<file path="src/rtl/pipe_perf_pkg.sv">
// Shared types and helpers for the pipeline performance monitor.
// The state encoding, the cycle-channel index and the counter all-ones value live here.
package pipe_perf_pkg;

  typedef enum logic [1:0] {
    IDLE = 2'd0,
    RUN  = 2'd1,
    DONE = 2'd2
  } state_t;

  localparam int MAX_CNT_W = 64;

  // The cycle counter sits directly after the event channels.
  function automatic int cycle_chan(input int num_evt);
    return num_evt;
  endfunction

  function automatic logic [MAX_CNT_W-1:0] all_ones(input int width);
    logic [MAX_CNT_W-1:0] v;
    v = '0;
    for (int i = 0; i < MAX_CNT_W; i++) begin
      if (i < width) v[i] = 1'b1;
    end
    return v;
  endfunction

endpackage

</file>
<file path="src/rtl/perf_counter.sv">
// One live event/cycle counter with a sticky overflow flag.
// At all-ones an increment either holds the value or wraps to zero, depending on SATURATE.
module perf_counter
  import pipe_perf_pkg::*;
#(
  parameter int CNT_W    = 32,
  parameter bit SATURATE = 1'b1
) (
  input  logic             clk_i,
  input  logic             rst_i,
  input  logic             clr,
  input  logic             inc,
  output logic [CNT_W-1:0] cnt,
  output logic             ovf
);

  localparam logic [MAX_CNT_W-1:0] ONES_WIDE = all_ones(CNT_W);
  localparam logic [CNT_W-1:0]     CNT_MAX   = ONES_WIDE[CNT_W-1:0];

  logic [CNT_W-1:0] r_cnt;
  logic             r_ovf;

  // NOTE: state is updated with non-blocking assignments so every flop samples
  // pre-edge values; blocking here would create order-dependent races.
  always_ff @(posedge clk_i or posedge rst_i) begin
    if (rst_i) begin
      r_cnt <= '0;
      r_ovf <= 1'b0;
    end else if (clr) begin
      r_cnt <= '0;
      r_ovf <= 1'b0;
    end else if (inc) begin
      if (r_cnt == CNT_MAX) begin
        r_ovf <= 1'b1;
        r_cnt <= SATURATE ? CNT_MAX : '0;
      end else begin
        r_cnt <= r_cnt + 1'b1;
      end
    end
  end

  assign cnt = r_cnt;
  assign ovf = r_ovf;

endmodule

</file>
<file path="src/rtl/pipe_perf_monitor.sv">
// Performance monitor: cycle and per-event counters under an IDLE/RUN/DONE
// state machine, read back through a snapshot shadow bank with a registered mux.
module pipe_perf_monitor
  import pipe_perf_pkg::*;
#(
  parameter int NUM_EVT     = 2,
  parameter int CNT_W       = 32,
  parameter int CYCLE_LIMIT = 64,
  parameter bit SATURATE    = 1'b1,
  parameter int SEL_W       = 5
) (
  input  logic               clk_i,
  input  logic               rst_i,
  input  logic               start_i,
  input  logic [NUM_EVT-1:0] evt_i,
  input  logic               clear_i,
  input  logic               snap_i,
  input  logic [SEL_W-1:0]   rd_sel_i,
  output logic [CNT_W-1:0]   rd_data_o,
  output logic               running_o,
  output logic               done_o,
  output logic [NUM_EVT:0]   ovf_o
);

  localparam int               CYC_IDX  = cycle_chan(NUM_EVT);
  localparam logic [CNT_W-1:0] LIMIT_M1 = (CYCLE_LIMIT == 0) ? '0 : CNT_W'(CYCLE_LIMIT - 1);

  state_t           r_state;
  state_t           w_state_nxt;
  logic             w_run;
  logic             w_cyc_last;
  logic [NUM_EVT:0] w_inc;
  logic [NUM_EVT:0] w_ovf;
  logic [CNT_W-1:0] w_cnt    [NUM_EVT+1];
  logic [CNT_W-1:0] r_shadow [NUM_EVT+1];
  logic [CNT_W-1:0] w_rd_mux;
  logic [CNT_W-1:0] r_rd_data;

  assign w_run = (r_state == RUN);
  // Gating with w_run keeps an X on evt_i out of the counters outside RUN.
  assign w_inc = {1'b1, evt_i} & {(NUM_EVT + 1){w_run}};

  for (genvar k = 0; k <= NUM_EVT; k++) begin : g_cnt
    perf_counter #(
      .CNT_W   (CNT_W),
      .SATURATE(SATURATE)
    ) u_cnt (
      .clk_i(clk_i),
      .rst_i(rst_i),
      .clr  (clear_i),
      .inc  (w_inc[k]),
      .cnt  (w_cnt[k]),
      .ovf  (w_ovf[k])
    );
  end

  // The cycle counter reaches CYCLE_LIMIT on this edge.
  assign w_cyc_last = (CYCLE_LIMIT != 0) && w_run && (w_cnt[CYC_IDX] == LIMIT_M1);

  always_ff @(posedge clk_i or posedge rst_i) begin
    if (rst_i) r_state <= IDLE;
    else       r_state <= w_state_nxt;
  end

  // NOTE: every combinational output gets a default first so no path can
  // leave it unassigned and infer a latch.
  always_comb begin
    w_state_nxt = r_state;
    unique case (r_state)
      IDLE:    if (start_i)    w_state_nxt = RUN;
      RUN:     if (w_cyc_last) w_state_nxt = DONE;
      DONE:    w_state_nxt = DONE;
      default: w_state_nxt = IDLE;
    endcase
    if (clear_i) w_state_nxt = IDLE;
  end

  // NOTE: the shadow bank is a handful of flops, not a RAM, and must read
  // back zero after reset, so it is reset like any other register.
  always_ff @(posedge clk_i or posedge rst_i) begin
    if (rst_i) begin
      for (int k = 0; k <= NUM_EVT; k++) r_shadow[k] <= '0;
    end else if (clear_i) begin
      for (int k = 0; k <= NUM_EVT; k++) r_shadow[k] <= '0;
    end else if (snap_i) begin
      for (int k = 0; k <= NUM_EVT; k++) r_shadow[k] <= w_cnt[k];
    end
  end

  always_comb begin
    w_rd_mux = '0;
    for (int k = 0; k <= NUM_EVT; k++) begin
      if (rd_sel_i == SEL_W'(k)) w_rd_mux = r_shadow[k];
    end
  end

  always_ff @(posedge clk_i or posedge rst_i) begin
    if (rst_i) r_rd_data <= '0;
    else       r_rd_data <= w_rd_mux;
  end

  assign rd_data_o = r_rd_data;
  assign running_o = (r_state == RUN);
  assign done_o    = (r_state == DONE);
  assign ovf_o     = w_ovf;

endmodule

</file>
<file path="config.mk">
export PLATFORM = asap7
export DESIGN_NAME = pipe_perf_monitor
export DESIGN_NICKNAME = d
export VERILOG_FILES = /design/src/rtl/pipe_perf_pkg.sv /design/src/rtl/perf_counter.sv /design/src/rtl/pipe_perf_monitor.sv
export SDC_FILE = /design/constraint.sdc
export NUM_CORES = 1
export LEC_CHECK = 0
export BUFFER_PORTS_ARGS = -buffer_cell BUFx2_ASAP7_75t_R
export CAP_MARGIN = 40
export CORE_ASPECT_RATIO = 1.5
export CORE_MARGIN = 0.75
export CORE_UTILIZATION = 60
export CORNER = TC
export DETAILED_ROUTE_END_ITERATION = 6
export HOLD_SLACK_MARGIN = 10.0
export PLACE_DENSITY = 0.88
export SLEW_MARGIN = 20
export SYNTH_ARGS = -nofsm -noshare
export SYNTH_HDL_FRONTEND = slang
export SYNTH_SLANG_ARGS = --single-unit
export TNS_END_PERCENT = 50
</file>
<file path="constraint.sdc">
# times in ps, capacitances in fF
create_clock -name clk_i -period 1080 [get_ports clk_i]
set_input_delay 108 -clock clk_i [delete_from_list [all_inputs] [get_ports clk_i]]
set_output_delay 108 -clock clk_i [all_outputs]
set_load 1 [all_outputs]
</file>
==> results.ini, run 1 <==
[yosys]
synth-xor-area-share=0.0598
ys_types=30
synth.largest_area_cell=DFFASRHQNx1
syn_avg_cell_area_sq_um=0.149
yosys_register_bits=229
yosys.area.top_type_share=0.506
yosys-top-cells-area=DFFASRHQNx1 (51%), OA211x2 (6.8%), NAND2x1 (5.8%), AO21x1 (5.1%), XOR2x2 (4.2%)
yosys_warnings=1
synth_area_sq_um=172
async_reset_ff_frac=1.00
ys_seq_area_frac=0.506
synth_comb_area_leader=simple AND/OR/NAND/NOR gates
synth_flop_cell=DFFASRHQNx1
synthAdderAreaFrac=0
post-synth-top-count-cell=DFFASRHQNx1
synth_common_cells=DFFASRHQNx1 (229), INVx1 (157), NAND2x1 (113), AO21x1 (100), OA211x2 (100)
synth-simple-area-share=0.186
syn-instance-count=1150
synth_compound_area_frac=0.172

[setup_path]
critPathCaptureType=primary output
start_kind=register
worst-path-max-fanout=17
startpoint=r_state[0]$_DFFE_PP0P_
crit_chain=INVx1, NAND2x1, INVx1, BUFx2
crit_family=buffers and inverters
worstPathRequired_ps=972
critPathSlowestCell=DFFASRHQNx1
crit_top_cell=INVx1
cp.arrival_ps=422
cpPeakStageDelay_ps=91
r2r_start=g_cnt[1].u_cnt.cnt[0]$_DFFE_PP0P_
critical_path_class=register to primary output
crit_buf_inv=3

[power]
p_leak_nw=131
powerDensity_nw_per_um2=2250
ir_drop_uv=781

[route]
num_vias=11631
post_drt_wl_per_cell_um=2.12
first_pass_iters=6
ant_nets=0
drc=0
drtIter0Drc=556
avgViaCountPerCell=7.49
drt_wl_total_um=3290

[clock_tree]
numClockSinks=229
cts_hold_buffers=0
clockBufferDepth=3
tritoncts=built
post-cts-setup-buffers=0
cts_resized=0
clk_latency_ps=101
path_clk_slew_ps=17
clockRootBuffer=BUFx4
cts-buffers-inserted=25
cts.htree.levels=1

[timing]
setup_viol=0
worst_hold_slack_ps=23.3
skew_ps=8.19
hold_viol=0
slew_viol_final=0
fin_crit_sh=0.491
slew_headroom=0.0561
worst_pin_slew_ps=302
period_needed_ps=530
fin_setup_tns_ps=0
fmax_ghz=1.89
rsz0062_at_grt=false

[placed_design]
hpwl_um=2300
gp_congestion=0.591
place.port_buffers=48

[grt]
grt_max_degree=104
grt_pass1_vias=10331
grt_pass1_wl_um=5250
grt_overflow=0
track_usage=0.119

[cells_and_area]
drive_above_1_share=0.245
synthToLayoutAreaGrowth_pct=12.5
final_nets=1395
antenna_cells=0

[floorplan]
core_area_sq_um=283
die_h_um=22.2
die_x_um=15.3
rows=76
start_util=0.607
ios=49
die_area_sq_um=340

[hold_path]
min_path_type=input pin to asynchronous set/reset pin

[run]
max-cap-violations=0

[run_status]
outcome=finished, final reports clean

-- sequential cells by signal (all words and copies together) (netlist names) --
register / count
rd_data_o: 32
r_state: 2
g_cnt.u_cnt.ovf: 3
g_cnt.u_cnt.cnt: 96
r_shadow: 96
-- worst reg2reg max path, stage delays in order (launching register included) --
cell         delay (ps)
DFFASRHQNx1          88
OR4x1                66
OR5x1                80
OR2x2                46
NOR2x1               26
AND3x1               96
AO221x1              51
-- worst paths after layout --
kind / to / slack, ps / depth (start not counted)
worst min-delay path: r_shadow[25]$_DFFE_PP0P_ / 23 / 2
min in group clk_i: r_state[0]$_DFFE_PP0P_ / 45 / 3
worst min register to register: rd_data_o[11]$_DFF_PP0_ / 54 / 1
worst max register to register: g_cnt[1].u_cnt.cnt[30]$_DFFE_PP0P_ / 606 / 6
worst max-delay path: running_o / 550 / 4
max in group asynchronous: rd_data_o[3]$_DFF_PP0_ / 878 / 4
-- cell type report --
class                           instances  area (sq um)
Timing Repair Buffer                   58          5.58
Sequential cell                       229          86.8
Multi-Input combinational cell        682          71.7
Clock buffer                           43          7.23
Fill cell                            1256          89.6
Clock inverter                          2         0.146
Inverter                              158          7.00
Tie cell                              229          10.0
Tap cell                              152          4.43
-- stage by stage --
stage	setup slack, ps	util	power (mW)	area [sq um]	instances
finish	550	0.683	0.434	193	1553
global route	533	0.683	0.445	193	1553
CTS	554	0.683	0.433	193	1553
detailed placement	548	0.657	0.219	186	1508
global placement	556	0.652	0.217	184	1504
floorplan	342	-	0.210	182	1378
-- per-layer routing --
metal / global-route usage / wire, um
M7: 0 / 0
M6: 0 / 0
M5: 0.0266 / 87
M4: 0.0220 / 410
M3: 0.267 / 1800
M2: 0.265 / 992
-- cells in the final DEF (no fill, tap or decap), types with 15 or more instances in the layout --
cell	instances
OR4x1	51
AND3x1	15
XNOR2x2	19
INVx1	155
BUFx8	29
BUFx2	50
OR3x1	61
OA211x2	100
OAI22x1	32
AO21x1	100
OR5x1	21
XOR2x2	45
TIEHIx1	229
NAND2x1	113
OR2x2	25
AND2x2	38
DFFASRHQNx1	229
OAI21x1	24
-- report_power, final --
group	leakage [nW]	internal [mW]	switching, mW
clock network	10.1	0.129	0.0876
registers	33.4	0.156	0.00630
logic	87.9	0.0199	0.0344
-- cells by family after synthesis --
family          after synthesis
other cells                   1
buf+inv                     238
flops                       229
xor+xnor                     64
simple gates                347
compound gates              271
(Power assumes the default switching activity.)
==> run 2, diff against run 1 <==
==> constraint.sdc (replaced) <==
# times in ps, capacitances in fF
create_clock -name clk_i -period 490 [get_ports clk_i]
set_input_delay 49 -clock clk_i [delete_from_list [all_inputs] [get_ports clk_i]]
set_output_delay 49 -clock clk_i [all_outputs]
set_load 1 [all_outputs]
==> results.ini, run 2 (synthesis gave the netlist of run 1 again) <==
[timing]
period_needed_ps=442
fin_setup_tns_ps=0  ; unchanged
worst_hold_slack_ps=7.72  ; was 23.3 ps
skew_ps=8.28  ; was 8.19 ps
slew_headroom=0.256  ; was 0.0561
fmax_ghz=2.26
fin_ws_ps=48.4  ; was 550 ps
hold_viol=0  ; unchanged
rsz0062_at_grt=false  ; unchanged
slew_viol_final=0  ; unchanged
setup_viol=0  ; unchanged
worst_pin_slew_ps=238  ; was 302 ps
fin_crit_sh=0.901

[cells_and_area]
fillers=1309  ; was 1256
antenna_cells=0  ; unchanged
final_core_util=0.683  ; about the same
final_area_sq_um=193  ; about the same
finalNonFillerCells=1567  ; was 1553
final_cell_mix=DFFASRHQNx1 (229), TIEHIx1 (229), INVx1 (155), NAND2x1 (113)  ; unchanged
synthToLayoutAreaGrowth_pct=12.4  ; was 12.5%
final_nets=1411  ; was 1395
drive_above_1_share=0.252  ; was 0.245

[placed_design]
hpwl_um=2320  ; was 2300 um
place_worst_setup_slack_ps=56.5  ; was 548 ps
place_area_sq_um=186  ; about the same
place.port_buffers=48  ; unchanged
gp_congestion=0.605  ; was 0.591
dpl.cell_count=1515  ; was 1508

[setup_path]
worst-path-max-fanout=14  ; was 17
cpPeakStageDelay_ps=82  ; was 91 ps
worstPathRequired_ps=570  ; was 972 ps
crit_chain=OR4x1, OR5x1, OR2x2, NOR2x1, AND3x1, BUFx3, AO21x1  ; was INVx1, NAND2x1, INVx1, BUFx2
critical_path_class=register to register  ; was register to primary output
cp.arrival_ps=521  ; was 422 ps
start_kind=register  ; unchanged
critPathSlowestCell=DFFASRHQNx1  ; unchanged
critPathCaptureType=register  ; was primary output

[route]
first_pass_iters=4  ; was 6
drt_wl_total_um=3310  ; was 3290 um
ant_nets=0  ; unchanged
num_vias=11587  ; was 11631
drc=0  ; unchanged
drtIter0Drc=378  ; was 556
avgViaCountPerCell=7.39  ; was 7.49
post_drt_wl_per_cell_um=2.11  ; was 2.12 um

[clock_tree]
post-cts-setup-buffers=0  ; unchanged
clockBufferDepth=3  ; unchanged
cts.htree.levels=1  ; unchanged
cts-buffers-inserted=25  ; unchanged
clockRootBuffer=BUFx4  ; unchanged
path_clk_slew_ps=17  ; about the same
tritoncts=built  ; unchanged
numClockSinks=229  ; unchanged
clk_latency_ps=100  ; was 101 ps

[grt]
track_usage=0.119  ; about the same
grt_pass1_vias=10377  ; was 10331
grt_max_degree=105  ; was 104
m3_usage=0.279  ; was 0.267
top_usage_layer=M3  ; unchanged
grt_pass1_wl_um=5230  ; was 5250 um
m2_usage=0.254  ; was 0.265
grt_overflow=0  ; unchanged
grtUsagem4=0.0169  ; was 0.0220

[floorplan]
rows=76  ; unchanged
die_h_um=22.2  ; unchanged
die_x_um=15.3  ; unchanged
core_area_sq_um=283  ; unchanged
die_area_sq_um=340  ; unchanged
ios=49  ; unchanged
start_util=0.607  ; unchanged

[run_status]
outcome=finished, final reports clean  ; unchanged

[run]
max-cap-violations=0  ; unchanged

[power]
ir_drop_uv=2170  ; was 781 uV
powerDensity_nw_per_um2=4630  ; was 2250 nW/um^2
total_power_mw=0.894  ; was 0.434 mW
p_leak_nw=131  ; about the same

[hold_path]
min_path_type=input pin to asynchronous set/reset pin  ; unchanged

-- run 2: cell types whose count changed in the layout (fill, tap and decap cells not counted) --
| cell | before | now |
|---|---|---|
| BUFx3 | 4 | 9 |
| INVx3 | 3 | 2 |
| BUFx8 | 29 | 28 |
| INVx4 | 1 | 0 |
| BUFx10 | 8 | 1 |
| BUFx6f | 2 | 6 |
| BUFx2 | 50 | 66 |
| BUFx16f | 3 | 1 |
| INVx6 | 0 | 1 |
-- run 2: per-layer routing --
layer	routed length, um	vias up
M1	-	4170
M2	963	6402
M3	1880	935
M4	385	78
M5	79	2
M6	1	0
M7	0	-
-- run 2: final timing paths --
path,startpoint,to,slack (ps),cells past startpoint
max,g_cnt[1].u_cnt.cnt[0]$_DFFE_PP0P_,g_cnt[1].u_cnt.cnt[5]$_DFFE_PP0P_,48,7
min,rst_i,r_shadow[25]$_DFFE_PP0P_,8,4
max reg2reg,g_cnt[1].u_cnt.cnt[0]$_DFFE_PP0P_,g_cnt[1].u_cnt.cnt[5]$_DFFE_PP0P_,48,7
min reg2reg,r_shadow[21]$_DFFE_PP0P_,rd_data_o[21]$_DFF_PP0_,54,1
max in group asynchronous,rst_i,r_shadow[40]$_DFFE_PP0P_,298,5
min in group clk_i,start_i,r_state[0]$_DFFE_PP0P_,21,5
-- run 2: timing repair --
action / in CTS / in global routing
hold buffers: 8 / 1
hold endpoints to repair: 109 / 1
resized for setup: 0 / 0
-- run 2: critical path, delay by kind of cell, from the launching register on --
family	cells	cell delay, ps
AND/OR/NAND/NOR	5	272
flip-flops	1	82
buffers and inverters	1	43
AO/OA/AOI/OAI	1	20
-- run 2: layout make-up --
| type | count | area (sq um) | area share |
|---|---|---|---|
| sequential | 229 | 86.8 | 0.450 |
| clock buffer | 42 | 6.14 | 0.0318 |
| tie | 229 | 10.0 | 0.0519 |
| clock inverter | 1 | 0.0729 | 0.000378 |
| tap | 152 | 4.43 | 0.0230 |
| timing repair buffer | 74 | 6.62 | 0.0343 |
| multi-input combinational | 682 | 71.7 | 0.372 |
| inverter | 158 | 7.03 | 0.0364 |
-- run 2: power by group --
part / switching (mW) / internal, mW
Clock: 0.185 / 0.232
Combinational: 0.0763 / 0.0433
Sequential: 0.0137 / 0.344
==> run 3, diff against run 2 <==
--- a/config.mk
+++ b/config.mk
@@ -8,7 +8,7 @@
 export BUFFER_PORTS_ARGS = -buffer_cell BUFx2_ASAP7_75t_R
 export CAP_MARGIN = 40
 export CORE_ASPECT_RATIO = 1.5
-export CORE_MARGIN = 0.75
+export CORE_MARGIN = 1.2
 export CORE_UTILIZATION = 60
 export CORNER = TC
 export DETAILED_ROUTE_END_ITERATION = 6
@@ -17,5 +17,7 @@
 export SLEW_MARGIN = 20
 export SYNTH_ARGS = -nofsm -noshare
 export SYNTH_HDL_FRONTEND = slang
+export SYNTH_HIERARCHICAL = 1
+export SYNTH_MINIMUM_KEEP_SIZE = 0
 export SYNTH_SLANG_ARGS = --single-unit
 export TNS_END_PERCENT = 50
==> results.ini, run 3 <==
[run_status]
outcome=finished, final reports clean  ; unchanged

[power]
p_leak_nw=125  ; was 131 nW
ir_drop_uv=2240  ; was 2170 uV
total_power_mw=0.912  ; was 0.894 mW
powerDensity_nw_per_um2=4760  ; was 4630 nW/um^2

[placed_design]
place_worst_setup_slack_ps=128  ; was 56.5 ps
gp_congestion=0.616  ; was 0.605
hpwl_um=2490  ; was 2320 um
place.port_buffers=48  ; unchanged
dpl.cell_count=1504  ; was 1515

[yosys]
synth_common_cells=DFFASRHQNx1 (229), INVx1 (164), OA211x2 (121), NAND2x1 (111), BUFx2 (60)  ; was DFFASRHQNx1 (229), INVx1 (157), NAND2x1 (113), AO21x1 (100), OA211x2 (100)
post-synth-top-count-cell=DFFASRHQNx1  ; unchanged
synth-xor-area-share=0.0171  ; was 0.0598
syn-instance-count=1128  ; was 1150
synth_comb_area_leader=compound AO/OA/AOI/OAI gates  ; was simple AND/OR/NAND/NOR gates
syn_avg_cell_area_sq_um=0.150  ; was 0.149 sq um
async_reset_ff_frac=1.00  ; unchanged
synth.largest_area_cell=DFFASRHQNx1  ; unchanged
yosys-top-cells-area=DFFASRHQNx1 (51%), OA211x2 (8.4%), NAND2x1 (5.8%), INVx1 (4.2%), AO21x1 (2.9%)  ; was DFFASRHQNx1 (51%), OA211x2 (6.8%), NAND2x1 (5.8%), AO21x1 (5.1%), XOR2x2 (4.2%)
synth-simple-area-share=0.188  ; was 0.186
synth_flop_cell=DFFASRHQNx1  ; unchanged
yosys.area.top_type_share=0.514  ; was 0.506
synth_area_sq_um=169  ; was 172 sq um
ys_types=29  ; was 30
synth_compound_area_frac=0.204  ; was 0.172
synthAdderAreaFrac=0  ; unchanged
ys_seq_area_frac=0.514  ; was 0.506
yosys_register_bits=229  ; unchanged
yosys_warnings=35  ; was 1

[route]
ant_nets=0  ; unchanged
drtIter0Drc=403  ; was 378
avgViaCountPerCell=7.53  ; was 7.39
drc=0  ; unchanged
m4_length_um=368  ; was 385 um
first_pass_iters=6  ; was 4
drt-m2-wl_um=1010  ; was 963 um
wl_m3_um=2010  ; was 1880 um
drt_wl_total_um=3490  ; was 3310 um
post_drt_wl_per_cell_um=2.24  ; was 2.11 um
num_vias=11748  ; was 11587

[floorplan]
die_x_um=16.1  ; was 15.3 um
rows=75  ; was 76
ios=49  ; unchanged
die_h_um=22.9  ; was 22.2 um
core_area_sq_um=276  ; was 283 sq um
start_util=0.613  ; was 0.607
die_area_sq_um=369  ; was 340 sq um

[timing]
worst_hold_slack_ps=17.0  ; was 7.72 ps
period_needed_ps=381  ; was 442 ps
fin_crit_sh=0.778  ; was 0.901
fin_ws_ps=109  ; was 48.4 ps
fmax_ghz=2.62  ; was 2.26 GHz
fin_setup_tns_ps=0  ; unchanged
rsz0062_at_grt=false  ; unchanged
slew_viol_final=0  ; unchanged
skew_ps=8.92  ; was 8.28 ps
setup_viol=0  ; unchanged
hold_viol=0  ; unchanged
slew_headroom=0.442  ; was 0.256
worst_pin_slew_ps=179  ; was 238 ps

[setup_path]
worst_r2r_endpoint=g_cnt[1].u_cnt/cnt[9]$_DFFE_PP0P_  ; was g_cnt[1].u_cnt.cnt[5]$_DFFE_PP0P_
critPathSlowestCell=DFFASRHQNx1  ; unchanged
worst-path-max-fanout=12  ; was 14
rr_worst_depth=9  ; was 7
r2r_start=r_state[0]$_DFFE_PP0P_  ; was g_cnt[1].u_cnt.cnt[0]$_DFFE_PP0P_
worstPathRequired_ps=574  ; was 570 ps
cpPeakStageDelay_ps=69  ; was 82 ps
reg2reg_slack_ps=109  ; was 48 ps
critPathCaptureType=register  ; unchanged
critical_path_class=register to register  ; unchanged
start_kind=register  ; unchanged
crit_family=simple AND/OR/NAND/NOR gates  ; unchanged
cp.arrival_ps=465  ; was 521 ps
crit_buf_inv=3  ; was 1
crit_chain=INVx1, AND3x1, INVx1, OR3x1, OR3x1, OR2x2, XNOR2x2, OAI21x1, BUFx2  ; was OR4x1, OR5x1, OR2x2, NOR2x1, AND3x1, BUFx3, AO21x1

[cells_and_area]
final_cell_mix=DFFASRHQNx1 (229), TIEHIx1 (229), INVx1 (161), OA211x2 (121), NAND2x1 (111)  ; was DFFASRHQNx1 (229), TIEHIx1 (229), INVx1 (155), NAND2x1 (113)
finalNonFillerCells=1560  ; was 1567
final_nets=1404  ; was 1411
fillers=1325  ; was 1309
drive_above_1_share=0.252  ; about the same
antenna_cells=0  ; unchanged
synthToLayoutAreaGrowth_pct=13.6  ; was 12.4%

[clock_tree]
cts-buffers-inserted=26  ; was 25
clockRootBuffer=BUFx4  ; unchanged
clk_latency_ps=102  ; was 100 ps
post-cts-setup-buffers=0  ; unchanged
cts.htree.levels=1  ; unchanged
numClockSinks=229  ; unchanged
path_clk_slew_ps=16  ; was 17 ps
clockBufferDepth=3  ; unchanged
tritoncts=built  ; unchanged

[grt]
grt_max_degree=74  ; was 105
grt_pass1_wl_um=5490  ; was 5230 um
grt_overflow=0  ; unchanged
grt_pass1_vias=10493  ; was 10377
track_usage=0.112  ; was 0.119

[hold_path]
min_path_type=input pin to asynchronous set/reset pin  ; unchanged

[run]
max-cap-violations=0  ; unchanged

==> run 3: cell count changes after synthesis, moves of 10 or more <==
cell / previous run / this run
AO221x1: 1 / 15
XOR2x2: 45 / 0
OAI21x1: 24 / 34
NOR2x1: 13 / 33
OA211x2: 100 / 121
AO21x1: 100 / 56
BUFx2: 72 / 60
==> run 3: per-layer routing <==
| layer | vias to the layer above | GRT usage | share of wire |
|---|---|---|---|
| M7 | - | 0 | 0 |
| M6 | 0 | 0 | 0 |
| M5 | 0 | 0.0293 | 0.030 |
| M4 | 77 | 0.0159 | 0.11 |
| M3 | 938 | 0.263 | 0.58 |
| M2 | 6547 | 0.236 | 0.29 |
| M1 | 4186 | - | - |
==> run 3: what timing repair did <==
item                                   in CTS  in global routing
resized for setup                           0                  0
endpoints found under the hold margin      96                  2
hold buffers                                8                  2
==> run 3: cell type report <==
class                      count  area [sq um]  share of cell area
clock buffer                  45          6.82              0.0356
clock inverter                 1         0.102            0.000532
inverter                     174          7.98              0.0416
multi-input combinational    655          69.1               0.360
sequential                   229          86.8               0.453
tap                          150          4.37              0.0228
tie                          229          10.0              0.0522
timing repair buffer          77          6.65              0.0347
==> run 3: worst max path at each step <==
| stage | end | from | slack [ps] | cells past startpoint |
|---|---|---|---|---|
| CTS | g_cnt[1].u_cnt/cnt[9]$_DFFE_PP0P_ | r_state[0]$_DFFE_PP0P_ | 113 | 9 |
| global placement | g_cnt[1].u_cnt/cnt[9]$_DFFE_PP0P_ | r_state[0]$_DFFE_PP0P_ | 131 | 8 |
| floorplan | r_shadow[0]$_DFFE_PP0P_ | rst_i | 91 | 1 |
| finish | g_cnt[1].u_cnt/cnt[9]$_DFFE_PP0P_ | r_state[0]$_DFFE_PP0P_ | 109 | 9 |
| global route | g_cnt[1].u_cnt/cnt[9]$_DFFE_PP0P_ | r_state[0]$_DFFE_PP0P_ | 96 | 9 |
| detailed placement | g_cnt[1].u_cnt/cnt[9]$_DFFE_PP0P_ | r_state[0]$_DFFE_PP0P_ | 128 | 8 |
==> run 3: tightest hold or removal path: stages <==
cell and delay, ps:
BUFx2 15, BUFx2 17, BUFx2 22, BUFx2 24, INVx3 16
==> run 3: per-stage QoR <==
| step | area, sq um | utilization |
|---|---|---|
| after global placement | 184 | 0.666 |
| after floorplan | 179 | - |
| after global routing | 192 | 0.696 |
| after detailed placement | 184 | 0.668 |
| after CTS | 192 | 0.696 |
| final | 192 | 0.696 |
==> run 3: cells by family after synthesis <==
| family | after synthesis |
|---|---|
| other cells | 4 |
| buf+inv | 240 |
| compound gates | 292 |
| xor+xnor | 18 |
| simple gates | 345 |
| flops | 229 |
==> run 3: power by group <==
part	internal, mW	switching [mW]	total [mW]
Clock	0.261	0.193	0.454
Combinational	0.0373	0.0700	0.107
Sequential	0.340	0.0110	0.351
Total	0.638	0.274	0.912
